<file path="config.mk">
export PLATFORM = ihp-sg13g2
export DESIGN_NAME = break_ctrl
export DESIGN_NICKNAME = d
export VERILOG_FILES = /design/src/rtl/break_ctrl.sv
export SDC_FILE = /design/constraint.sdc
export NUM_CORES = 1
export LEC_CHECK = 0
export BUFFER_PORTS_ARGS = -buffer_cell sg13g2_buf_1
export CAP_MARGIN = 20
export CORE_ASPECT_RATIO = 1.75
export CORE_MARGIN = 20
export CORE_UTILIZATION = 40
export CTS_CLUSTER_SIZE = 7
export DETAILED_ROUTE_END_ITERATION = 8
export PLACE_DENSITY = 0.79
export SLEW_MARGIN = 20
export SYNTH_ARGS = -nofsm -noshare
export SYNTH_HDL_FRONTEND = slang
export SYNTH_SLANG_ARGS = --single-unit
</file>
<file path="constraint.sdc">
create_clock -name clk -period 1.4 [get_ports clk]
set_clock_uncertainty 0.2 [all_clocks]
set_input_delay 0.21 -clock clk [delete_from_list [all_inputs] [get_ports clk]]
set_output_delay 0.21 -clock clk [all_outputs]
set_load 0.05 [all_outputs]
</file>
<file path="src/rtl/break_ctrl.sv">
// rtl/break_ctrl.sv - kernel break entry/exit sequencer for the 5-stage MIPS pipeline
module break_ctrl #(
   parameter logic [31:0] IRQ_VECTOR = 32'h80000004,
   parameter logic [31:0] EXC_VECTOR = 32'h80000008,
   parameter int          CNT_W      = 16
) (
   input  logic             clk,
   input  logic             reset,
   input  logic             irq,
   input  logic             exc_undef,
   input  logic             exc_syscall,
   input  logic             eret,
   input  logic             id_valid,
   input  logic             stall,
   input  logic [31:0]      id_pc,
   input  logic [31:0]      epc,
   output logic             pc_wr_en,
   output logic [31:0]      pc_save,
   output logic             flush_if_id,
   output logic             flush_id_ex,
   output logic             pc_redirect,
   output logic [31:0]      pc_target,
   output logic             irq_ack,
   output logic             kernel_mode,
   output logic [1:0]       cause,
   output logic [CNT_W-1:0] break_cnt
);

   typedef enum logic [1:0] {
      USER   = 2'd0,
      KERNEL = 2'd1,
      RESUME = 2'd2
   } state_t;

   localparam logic [1:0] CAUSE_IRQ     = 2'd1;
   localparam logic [1:0] CAUSE_UNDEF   = 2'd2;
   localparam logic [1:0] CAUSE_SYSCALL = 2'd3;

   state_t     state;
   state_t     state_nxt;
   logic       ok;
   logic       take;
   logic [1:0] take_cause;

   assign ok          = id_valid & ~stall;
   assign kernel_mode = (state == KERNEL);

   // Pulse outputs are gated by reset so nothing leaks out while it is asserted.
   always_comb begin
      state_nxt   = state;
      take        = 1'b0;
      take_cause  = 2'd0;
      pc_wr_en    = 1'b0;
      pc_save     = 32'd0;
      flush_if_id = 1'b0;
      flush_id_ex = 1'b0;
      pc_redirect = 1'b0;
      pc_target   = 32'd0;
      irq_ack     = 1'b0;

      if (reset) begin
         case (state)
            USER, RESUME: begin
               if (ok) begin
                  if (exc_undef) begin
                     take       = 1'b1;
                     take_cause = CAUSE_UNDEF;
                  end else if (exc_syscall) begin
                     take       = 1'b1;
                     take_cause = CAUSE_SYSCALL;
                  end else if (irq && state == USER) begin
                     take       = 1'b1;
                     take_cause = CAUSE_IRQ;
                  end
                  state_nxt = USER;
               end
            end
            KERNEL: begin
               if (eret && ok) begin
                  pc_redirect = 1'b1;
                  pc_target   = epc;
                  flush_if_id = 1'b1;
                  state_nxt   = RESUME;
               end
            end
            default: state_nxt = USER;
         endcase

         if (take) begin
            state_nxt   = KERNEL;
            pc_wr_en    = 1'b1;
            flush_if_id = 1'b1;
            flush_id_ex = 1'b1;
            pc_redirect = 1'b1;
            if (take_cause == CAUSE_IRQ) begin
               // Interrupted instruction has not executed yet, so it is replayed.
               pc_save   = id_pc;
               pc_target = IRQ_VECTOR;
               irq_ack   = 1'b1;
            end else begin
               pc_save   = id_pc + 32'd4;
               pc_target = EXC_VECTOR;
            end
         end
      end
   end

   always_ff @(posedge clk or negedge reset) begin
      if (!reset) begin
         state     <= USER;
         cause     <= 2'd0;
         break_cnt <= '0;
      end else begin
         state <= state_nxt;
         if (take) begin
            cause <= take_cause;
            if (break_cnt != {CNT_W{1'b1}})
               break_cnt <= break_cnt + {{(CNT_W-1){1'b0}}, 1'b1};
         end
      end
   end

endmodule

</file>
After elaboration in Yosys (flattened, before gate mapping)
Index checks and enable logic that the tools add are counted.

operators by class
  muxes and demuxes = 35
  reductions and logical operators = 6
  bitwise gates (word level) = 2
  equality and inequality tests = 6
  add/sub/neg operators = 2

operator list
  operator               number
  $mux 32                7
  $add 32x3->32 const B  1
  $mux 2                 9
  $mux 1                 17
  $add 16x1->16 const B  1
  $ne 16x16->1 const B   1
  $eq 2x1->1 const B     2
  $mux 4                 1
  $pmux 2 s2             1
  $ne 3x1->1 const B     1
  $ne 3x3->1 const B     1
  $reduce_and 3->1       1
  $eq 2x2->1 const B     1
  $logic_and 1x1->1      2
  $logic_not 2->1        1
  $reduce_and 2->1       1
  $reduce_or 2->1        1
  $and 1x1->1            1
  $not 1->1              1

word-level totals
  logic and storage cells = 54
  input port bits = 72
  register bits = 20

Longest topological paths before layout
Gate-level depths: netlist of run 1.

  depth in word-level cells = 12
  depth in mapped cells = 7
  gate-level depth less buffers = 6

Least setup slack after synthesis of run 1
No wires, ideal clock.

  kind = reg2out
  from = register state[0]
  to = output pc_redirect
  arrival = 1420 ps
  cell stages (with the launch flop) = 8
  required time = 990 ps
  path buffers = 2
  path slack = -430 ps
  cell sequence = dfrbpq_1 inv_1 nor2_1 and4_1 buf_1 inv_1 nand2_1 buf_1

on the way
  elaborated cells between the ends (all ways) = 14

RTL lines
  item                      RTL line  RTL
  start: declaration        39        state_t state;
  start signal: assignment  114       state <= state_nxt;
  $eq 2x1->1                n/a
  net kernel_mode           24        output logic kernel_mode,
  $mux 1                    62        case (state)
  $mux 1                    89        if (take) begin
  $mux 1                    61        if (reset) begin
  end: declaration          21        output logic pc_redirect,

The timed path passes the listed nets, and every way through them passes these cells. The select of a mux whose other input is x is not followed.

Worst setup path in the final report of run 1
  from = input id_pc[13]
  to = output pc_save[24]

on the way
  word-level cells in the longest chain between the ends = 4

RTL lines
  item                RTL line  RTL
  start: declaration  15        input logic [31:0] id_pc,
  $add 32x3->32       101       pc_save = id_pc + 32'd4;
  $mux 32             95        if (take_cause == CAUSE_IRQ) begin
  $mux 32             89
  $mux 32             61
  end: declaration    18        output logic [31:0] pc_save,

Every way passes these cells.

==> results of run 1 <==
## metrics by stage
step	total power (uW)	util, %	TNS (ns)	worst slack, ns	area, um^2
2_1_floorplan	1493	-	-2.500	-0.1537	3886
3_3_place_gp	1897	79.76	-9.466	-0.2967	6808
3_5_place_dp	1928	79.76	-12.13	-0.3508	6808
4_1_cts	2361	87.54	-10.50	-0.3278	7472
5_1_grt	2547	90.84	-17.24	-0.4888	7753
6_report	2467	90.84	-13.59	-0.4135	7753
## final cells by class
| type | instances | area, um^2 |
|---|---|---|
| multi-input combinational | 227 | 2591 |
| timing repair buffer | 287 | 3966 |
| inverter | 14 | 99.79 |
| clock buffer | 8 | 94.35 |
| sequential | 20 | 1002 |
| fill | 214 | 782.0 |
## metal layers
layer	wire length, um	share of wire, %	GRT usage [%]
Metal5	0	0	0
Metal3	5406	32	12.30
Metal4	1425	8.4	1.194
Metal2	10080	60	36.99
## power groups by stage
stage	clock, uW	combinational (uW)	sequential [uW]
after floorplan	0	373	1120
after global placement	0	914	983
after detailed placement	0	940	988
after CTS	296	1100	969
after global routing	314	1240	989
final	293	1190	984
## critical path, stage by stage
cell     delay (ns)
buf_1          0.08
nand3_1        0.16
nor4_2         0.24
nand3_1        0.16
buf_2          0.14
buf_1          0.08
o21ai_1        0.14
a21oi_2        0.10
buf_8          0.10
## logic make-up after synthesis
kind of cell    count (synthesis)  synth area share (%)
simple gates                  156                 42.62
compound gates                 43                 11.56
flops                          20                 27.86
mux                             4                 2.064
buf+inv                        29                 5.986
xor+xnor                       24                 9.907
## state kept, by name, summed over array words and instances, names as in the netlist
name,cells
break_cnt,16
state,2
cause,2
## how the worst max path moves through the flow
stage                         start          end  slack, ns  depth (start not counted)
after CTS                 id_pc[11]  pc_save[31]      -0.33                          9
final                     id_pc[13]  pc_save[24]      -0.41                          9
after global routing      id_pc[13]  pc_save[24]      -0.49                          9
after global placement     id_pc[9]  pc_save[28]      -0.30                          9
after floorplan           id_pc[12]  pc_save[30]      -0.15                          6
after detailed placement   id_pc[9]  pc_save[31]      -0.35                          9
## cell usage in the layout (no fill, tap or decap), types with 7 or more instances in the layout
cell type	instances
buf_1	165
buf_8	89
and2_2	31
nor2_2	20
buf_2	20
nand3_1	19
o21ai_1	17
nand4_1	17
xor2_1	16
a21oi_2	14
dfrbpq_2	12
buf_4	12
inv_1	11
nand2_1	10
buf_16	9
nor2_1	8
xnor2_1	8
dfrbpq_1	8
a21oi_1	7
## repair_timing
item | in CTS | in global routing
pin swaps | 57 | 35
setup buffers | 22 | 25
endpoints found under the setup margin | 73 | 79
gates resized for setup | 51 | 32
==> results.ini, run 1 <==
[status]
outcome = finished with violations
violations = negative setup slack

[synth]
syn_nets = 348
synth.largest_area_cell = dfrbpq_1
yosysSeqAreaShare_pct = 27.86
yosysMostFrequentCell = and2_1
synth_area_um2 = 3516
synth_area_leaders = dfrbpq_1, and2_1, xor2_1, nor2_1, a21oi_1
yosysWarningCount = 1
synth_top_flop_cell = dfrbpq_1
ys_ff_latch = 20
synth.distinct_cells = 32
ys_top_cells_by_count = and2_1, nor2_1, a21oi_1
synthCells = 276
synth_area_per_cell_um2 = 12.74
synth.top_cell.area_share_pct = 27.86

[pwr]
p_int_uw = 1617
leakage_uw = 0.1712
power.switching_uw = 849.3
p_seq_share_pct = 39.9
power.share.combinational_pct = 48.2
clock_power_share_pct = 11.9
vdd_drop_max_mv = 2.390
swShare_pct = 34.43
power_density_nw_per_um2 = 318.2

[layout]
area_delta_synth_final_pct = 120.5
nNetsFinal = 627
layout-drive-gt1-share_pct = 41.91
final_cells = 556
antenna_cells = 0

[clock_network]
hold_buffers = 0
htreeDepth = 2
cts-root-buf = buf_4
clock_latency_ns = 0.19
cts_buffers = 5
clockBufferDepth = 2
clk_pin_slew_worst_paths_ns = 0.04
clock_sinks = 20
cts_tree = done

[timing]
drv_fanout = 0
setup_viol = 74
hold_viol_final = 0
slew_viol_final = 0
tightest_slew_ns = 0.2330
fin_hold_ws_ns = 0.1070
fmaxAchievable_ghz = 0.5514
rsz0062_at_grt = true
final.setup.worst_slack_ns = -0.4135
min_period_ns = 1.814
period_share_pct = 129.5
maxSlewHeadroom_pct = 90.71

[grt]
antenna_found_initial = 0
track_usage_pct = 11.66
gr-total-overflow = 0
grt_pass1_vias = 2882
grt_pass1_wl_um = 22510
grt_max_degree = 9

[detailed_routing]
first_pass_iters = 4
via_count = 3311
wl_um = 16910
drc = 0
vias_per_cell = 5.955
wl_per_cell_um = 30.42
ant_nets = 0
first_iter_violations = 324

[placement]
dp_hpwl_um = 12660
dpl.cell_count = 513
port_buffers = 159
gp_congestion = 0.5847

[critical_path]
critical_path_class = in2out
rrSetupSlack_ns = -0.14
critPathLaunchType = input pin
crit_required_ns = 0.99
reg2reg_depth = 10
cp.arrival_ns = 1.40
path_max_fanout = 6
endpoint_kind = output pin
crit-reg2reg-capture = break_cnt[13]
r2r-start = state[0]

[worst_hold_path]
hold_path_depth = 1
hp-start = break_cnt[4]
min_to = break_cnt[4]
hold_class = reg2reg

[floorplan]
start_util_pct = 41.20
chipWidth_um = 110.9
core_area_um2 = 8535
die-area_um2 = 18190
ios = 160
num_rows = 32
die_y_um = 164.0
tapCellCount = 0

[flow_run]
cap_violations = 0

(Power assumes the default switching activity.)
==> run 2: changes to the inputs <==
--- a/config.mk
+++ b/config.mk
@@ -7,7 +7,6 @@
 export LEC_CHECK = 0
 export BUFFER_PORTS_ARGS = -buffer_cell sg13g2_buf_1
 export CAP_MARGIN = 20
-export CORE_ASPECT_RATIO = 1.75
 export CORE_MARGIN = 20
 export CORE_UTILIZATION = 40
 export CTS_CLUSTER_SIZE = 7
==> run 2 against run 1 <==
The run still ends with negative setup slack unresolved. Register-to-register slack worse by 0.11 ns. Combinational power up 5%. Design area grew 2.6%. Sequential share of layout area fell by 0.32 points. Non-clock buffer count fell by 3. Via count is 7.8% higher. Worst hold slack lost 0.0015 ns.
==> results.ini, run 2 (same netlist as run 1, synthesis figures left out) <==
[status]
outcome = finished with violations
violations = negative setup slack

[timing]
final.setup.worst_slack_ns = -0.4621  ; -0.04861 ns
fmaxAchievable_ghz = 0.5370  ; -2.6%
fin_hold_ws_ns = 0.1056  ; -0.001456 ns
hold_viol_final = 0  ; unchanged
maxSlewHeadroom_pct = 90.45  ; -0.26 points
period_share_pct = 133.0  ; +3.5 points
slew_viol_final = 0  ; unchanged
drv_fanout = 0  ; unchanged
rsz0062_at_grt = true
min_period_ns = 1.862  ; +0.04861 ns
setup_viol = 83  ; +12%
tightest_slew_ns = 0.2396  ; +0.006566 ns

[floorplan]
num_rows = 24  ; -25%
start_util_pct = 41.41  ; +0.21 points
core_area_um2 = 8491  ; -0.51%
tapCellCount = 0  ; unchanged
chipWidth_um = 133.8  ; +21%
die_y_um = 133.8  ; -18%
die-area_um2 = 17890  ; -1.6%
ios = 160  ; unchanged

[clock_network]
clk_pin_slew_worst_paths_ns = 0.04  ; about the same
cts-root-buf = buf_4
clock_sinks = 20  ; unchanged
clock_latency_ns = 0.19  ; about the same
cts_buffers = 5  ; unchanged
htreeDepth = 2  ; unchanged
clockBufferDepth = 2  ; unchanged
cts_tree = done

[critical_path]
crit_chain = buf_2, nand4_1, nor4_2, nand3_1, buf_4, buf_8, or3_2, a21oi_2, buf_8
cpMaxStageDelayCell = nor4_2
cp.arrival_ns = 1.45  ; +0.05 ns
critical_path_class = in2out
path_max_fanout = 5  ; -1
slowest_delay_ns = 0.24  ; about the same
endpoint_kind = output pin
critPathBufInv = 4  ; unchanged
path_common_cell = buf_8
path_delay_family = simple AND/OR/NAND/NOR gates
critPathLaunchType = input pin
crit_required_ns = 0.99  ; about the same

[detailed_routing]
first_iter_violations = 428  ; +32%
ant_nets = 0  ; unchanged
first_pass_iters = 4  ; unchanged
via_count = 3569  ; +7.8%
wl_um = 19770  ; +17%
wl_per_cell_um = 35.74  ; +17%
drc = 0  ; unchanged
vias_per_cell = 6.454  ; +8.4%

[grt]
grt_max_degree = 9  ; unchanged
gr-total-overflow = 0  ; unchanged
antenna_found_initial = 0  ; unchanged
track_usage_pct = 12.06  ; +0.39 points
grt_pass1_wl_um = 23720  ; +5.4%
grt_pass1_vias = 3089  ; +7.2%

[layout]
final_cells = 553  ; -0.54%
reg_top3 = break_cnt x16, cause x2, state x2
layout-drive-gt1-share_pct = 43.04  ; +1.1 points
final_common_cell = buf_1
nNetsFinal = 624  ; -0.48%
postLayoutCoreUtil_pct = 93.63  ; +2.8 points
area_delta_synth_final_pct = 126.1
top_register = break_cnt
fin_area_um2 = 7951  ; +2.6%
final_cell_mix = buf_1, buf_8, and2_2, nor2_2, nand3_1
largest_reg_flops = 16  ; unchanged
antenna_cells = 0  ; unchanged

[placement]
dp_hpwl_um = 11860  ; -6.3%
place_area_um2 = 6739  ; -1.0%
dpl.cell_count = 512  ; -0.19%
gp_congestion = 0.5987  ; +2.4%
port_buffers = 159  ; unchanged

[pwr]
leakage_uw = 0.1624  ; -5.1%
power_density_nw_per_um2 = 318.8  ; +0.19%
power_uw = 2534  ; +2.7%
vdd_drop_max_mv = 3.889  ; +63%

[worst_hold_path]
hold_class = reg2reg

[flow_run]
cap_violations = 0  ; unchanged

[run 2: stage by stage]
stage	setup TNS, ns	setup WS, ns
after floorplan	-2.500	-0.1537
after global routing	-24.15	-0.4941
final	-20.21	-0.4621
after CTS	-13.10	-0.2786
after global placement	-8.015	-0.2437
after detailed placement	-11.10	-0.2995
[run 2: where the power goes]
group	switching (uW)	internal [uW]	total, uW
sequential	69.6	918	988
clock	141	156	296
combinational	690	561	1250
[run 2: cell type report]
class,instances,area (um^2)
Multi-Input combinational cell,227,2616
Sequential cell,20,1002
Timing Repair Buffer,284,4139
Clock buffer,8,94.35
Inverter,14,99.79
Fill cell,194,540.7
[run 2: layer usage]
| metal | wire (um) | GRT usage [%] |
|---|---|---|
| Metal3 | 6896 | 14.50 |
| Metal2 | 10310 | 35.86 |
| Metal4 | 2509 | 0.8831 |
| Metal5 | 48 | 0 |
[run 2: what timing repair did]
action,in CTS,in global routing
pin swaps,60,51
endpoints found under the setup margin,71,86
hold buffers,0,0
resized for setup,63,54
setup buffers,24,27
gates cloned,0,0
[run 2: final timing paths]
path / slack, ns / startpoint / cells after the start / end
max reg2reg: -0.25 / state[0] / 9 / break_cnt[14]
max in group asynchronous: 0.51 / reset / 3 / break_cnt[0]
min in group asynchronous: 0.18 / reset / 2 / break_cnt[15]
min reg2reg: 0.11 / break_cnt[4] / 1 / break_cnt[4]
max: -0.46 / id_pc[11] / 9 / pc_save[25]
min: 0.11 / break_cnt[4] / 1 / break_cnt[4]
==> run 3: changes to the inputs <==
--- a/config.mk
+++ b/config.mk
@@ -11,6 +11,7 @@
 export CORE_UTILIZATION = 40
 export CTS_CLUSTER_SIZE = 7
 export DETAILED_ROUTE_END_ITERATION = 8
+export MAX_ROUTING_LAYER = Metal4
 export PLACE_DENSITY = 0.79
 export SLEW_MARGIN = 20
 export SYNTH_ARGS = -nofsm -noshare
==> run 3 against run 2 <==
The run still ends with negative setup slack unresolved. Fmax hardly changed. Design area stayed put. Count of clock-buffer cells in the layout stayed put. First-iteration DRC count is 0.93% lower. Sequential share of layout area stayed put. Critical path type unchanged.
==> results.ini, run 3 (same netlist as run 1, synthesis figures left out) <==
[status]
outcome = finished with violations
violations = negative setup slack

[layout]
fillCellCount = 194  ; unchanged
final_common_cell = buf_1
top_register = break_cnt
area_delta_synth_final_pct = 126.1  ; unchanged
nNetsFinal = 624  ; unchanged
final_cell_mix = buf_1, buf_8, and2_2, nor2_2, nand3_1
largest_reg_flops = 16  ; unchanged
reg_top3 = break_cnt x16, cause x2, state x2
layout-drive-gt1-share_pct = 43.04  ; unchanged
antenna_cells = 0  ; unchanged

[grt]
use_metal2_pct = 36.02  ; +0.16 points
antenna_found_initial = 0  ; unchanged
gr-total-overflow = 0  ; unchanged
grt_pass1_wl_um = 23830  ; +0.46%
grt_pass1_vias = 3104  ; +0.49%
grtUsagemetal3_pct = 14.52  ; +0.020 points
grt.busiest_layer = Metal2
grt_max_degree = 9  ; unchanged
gr-usage-metal4_pct = 0.8563  ; -0.027 points
track_usage_pct = 16.87  ; +4.8 points

[timing]
fmaxAchievable_ghz = 0.5366  ; about the same
setup_viol = 83  ; unchanged
min_period_ns = 1.864  ; +0.001599 ns
slew_viol_final = 0  ; unchanged
drv_fanout = 0  ; unchanged
maxSlewHeadroom_pct = 90.45  ; about the same
final.setup.worst_slack_ns = -0.4637  ; -0.001599 ns
period_share_pct = 133.1  ; about the same
rsz0062_at_grt = true
hold_viol_final = 0  ; unchanged
tightest_slew_ns = 0.2394  ; -0.0002108 ns

[clock_network]
clock_latency_ns = 0.19  ; about the same
htreeDepth = 2  ; unchanged
clk_pin_slew_worst_paths_ns = 0.04  ; about the same
cts_tree = done
cts_buffers = 5  ; unchanged
clock_sinks = 20  ; unchanged
clockBufferDepth = 2  ; unchanged
cts-root-buf = buf_4

[floorplan]
core_area_um2 = 8491  ; unchanged
tapCellCount = 0  ; unchanged
die-area_um2 = 17890  ; unchanged
start_util_pct = 41.41  ; unchanged
die_y_um = 133.8  ; unchanged
num_rows = 24  ; unchanged
ios = 160  ; unchanged
chipWidth_um = 133.8  ; unchanged

[critical_path]
crit_required_ns = 0.99  ; about the same
crit_chain = buf_2, nand4_1, nor4_2, nand3_1, buf_4, buf_8, or3_2, a21oi_2, buf_8
critical_path_class = in2out
path_max_fanout = 5  ; unchanged
slowest_delay_ns = 0.24  ; about the same
cpMaxStageDelayCell = nor4_2
critPathLaunchType = input pin
cp.arrival_ns = 1.45  ; about the same
endpoint_kind = output pin
path_common_cell = buf_8

[pwr]
power.share.combinational_pct = 49.3  ; about the same
vdd_drop_max_mv = 3.878  ; -0.27%
power_density_nw_per_um2 = 318.8  ; about the same
power_uw = 2534  ; about the same
power.switching_uw = 900.4  ; about the same
leakage_uw = 0.1625  ; about the same
p_int_uw = 1634  ; about the same
p_seq_share_pct = 38.9  ; about the same
swShare_pct = 35.53  ; about the same
clock_power_share_pct = 11.8  ; about the same

[placement]
dp_hpwl_um = 11860  ; unchanged
gp_congestion = 0.7535  ; +26%
port_buffers = 159  ; unchanged
place_worst_setup_slack_ns = -0.2995  ; unchanged

[detailed_routing]
drc = 0  ; unchanged
ant_nets = 0  ; unchanged
via_count = 3633  ; +1.8%
wl_um = 19830  ; +0.33%
wl_per_cell_um = 35.86  ; +0.33%
vias_per_cell = 6.570  ; +1.8%
first_pass_iters = 4  ; unchanged
first_iter_violations = 424  ; -0.93%

[flow_run]
cap_violations = 0  ; unchanged

[worst_hold_path]
hold_class = reg2reg

==> run 3: power by group through the flow <==
stage               Combinational (uW)  Clock, uW  Sequential, uW
floorplan                          373          0            1120
global placement                   908          0             972
detailed placement                 935          0             976
CTS                               1090        288             967
global route                      1300        316             995
finish                            1250        298             987
==> run 3: final timing paths <==
kind / to / cells after the start / slack, ns / startpoint
worst max-delay path: pc_save[25] / 9 / -0.46 / id_pc[11]
worst min-delay path: break_cnt[4] / 1 / 0.11 / break_cnt[4]
worst max register to register: break_cnt[14] / 8 / -0.25 / state[1]
worst min register to register: break_cnt[4] / 1 / 0.11 / break_cnt[4]
max in group asynchronous: break_cnt[0] / 3 / 0.51 / reset
min in group asynchronous: break_cnt[15] / 2 / 0.19 / reset
==> run 3: final cells by class <==
class	instances	area (um^2)	share of cell area, %
Sequential cell	20	1002	12.60
Multi-Input combinational cell	227	2616	32.91
Clock buffer	8	94.35	1.187
Timing Repair Buffer	284	4139	52.05
Inverter	14	99.79	1.255
==> run 3: what timing repair did <==
item / 4_1_cts / 5_1_grt
endpoints found under the setup margin: 71 / 86
hold buffers: 0 / 0
gates cloned: 0 / 0
gates resized for setup: 63 / 54
setup buffers: 24 / 27
pin swaps: 60 / 51
==> run 3: per-layer routing <==
layer   share of wire [%]  wire, um
Metal5                  0         0
Metal4                 12      2425
Metal3                 35      7038
Metal2                 52     10370
==> run 3: critical path: cells and delay by family <==
family | cells | cell delay, ns
AO/OA/AOI/OAI | 1 | 0.10
buffers and inverters | 4 | 0.42
AND/OR/NAND/NOR | 4 | 0.74
==> run 3: stage by stage <==
step	util, %	area [um^2]	TNS [ns]	hold WS [ns]	cells
final	93.63	7951	-20.58	0.1070	553
after global routing	93.63	7951	-24.25	0.1126	553
after CTS	88.42	7508	-13.10	0.08090	543
after detailed placement	79.36	6739	-11.10	0.07689	512
after global placement	79.36	6739	-8.015	0.07303	512
after floorplan	-	3886	-2.500	0.08917	276
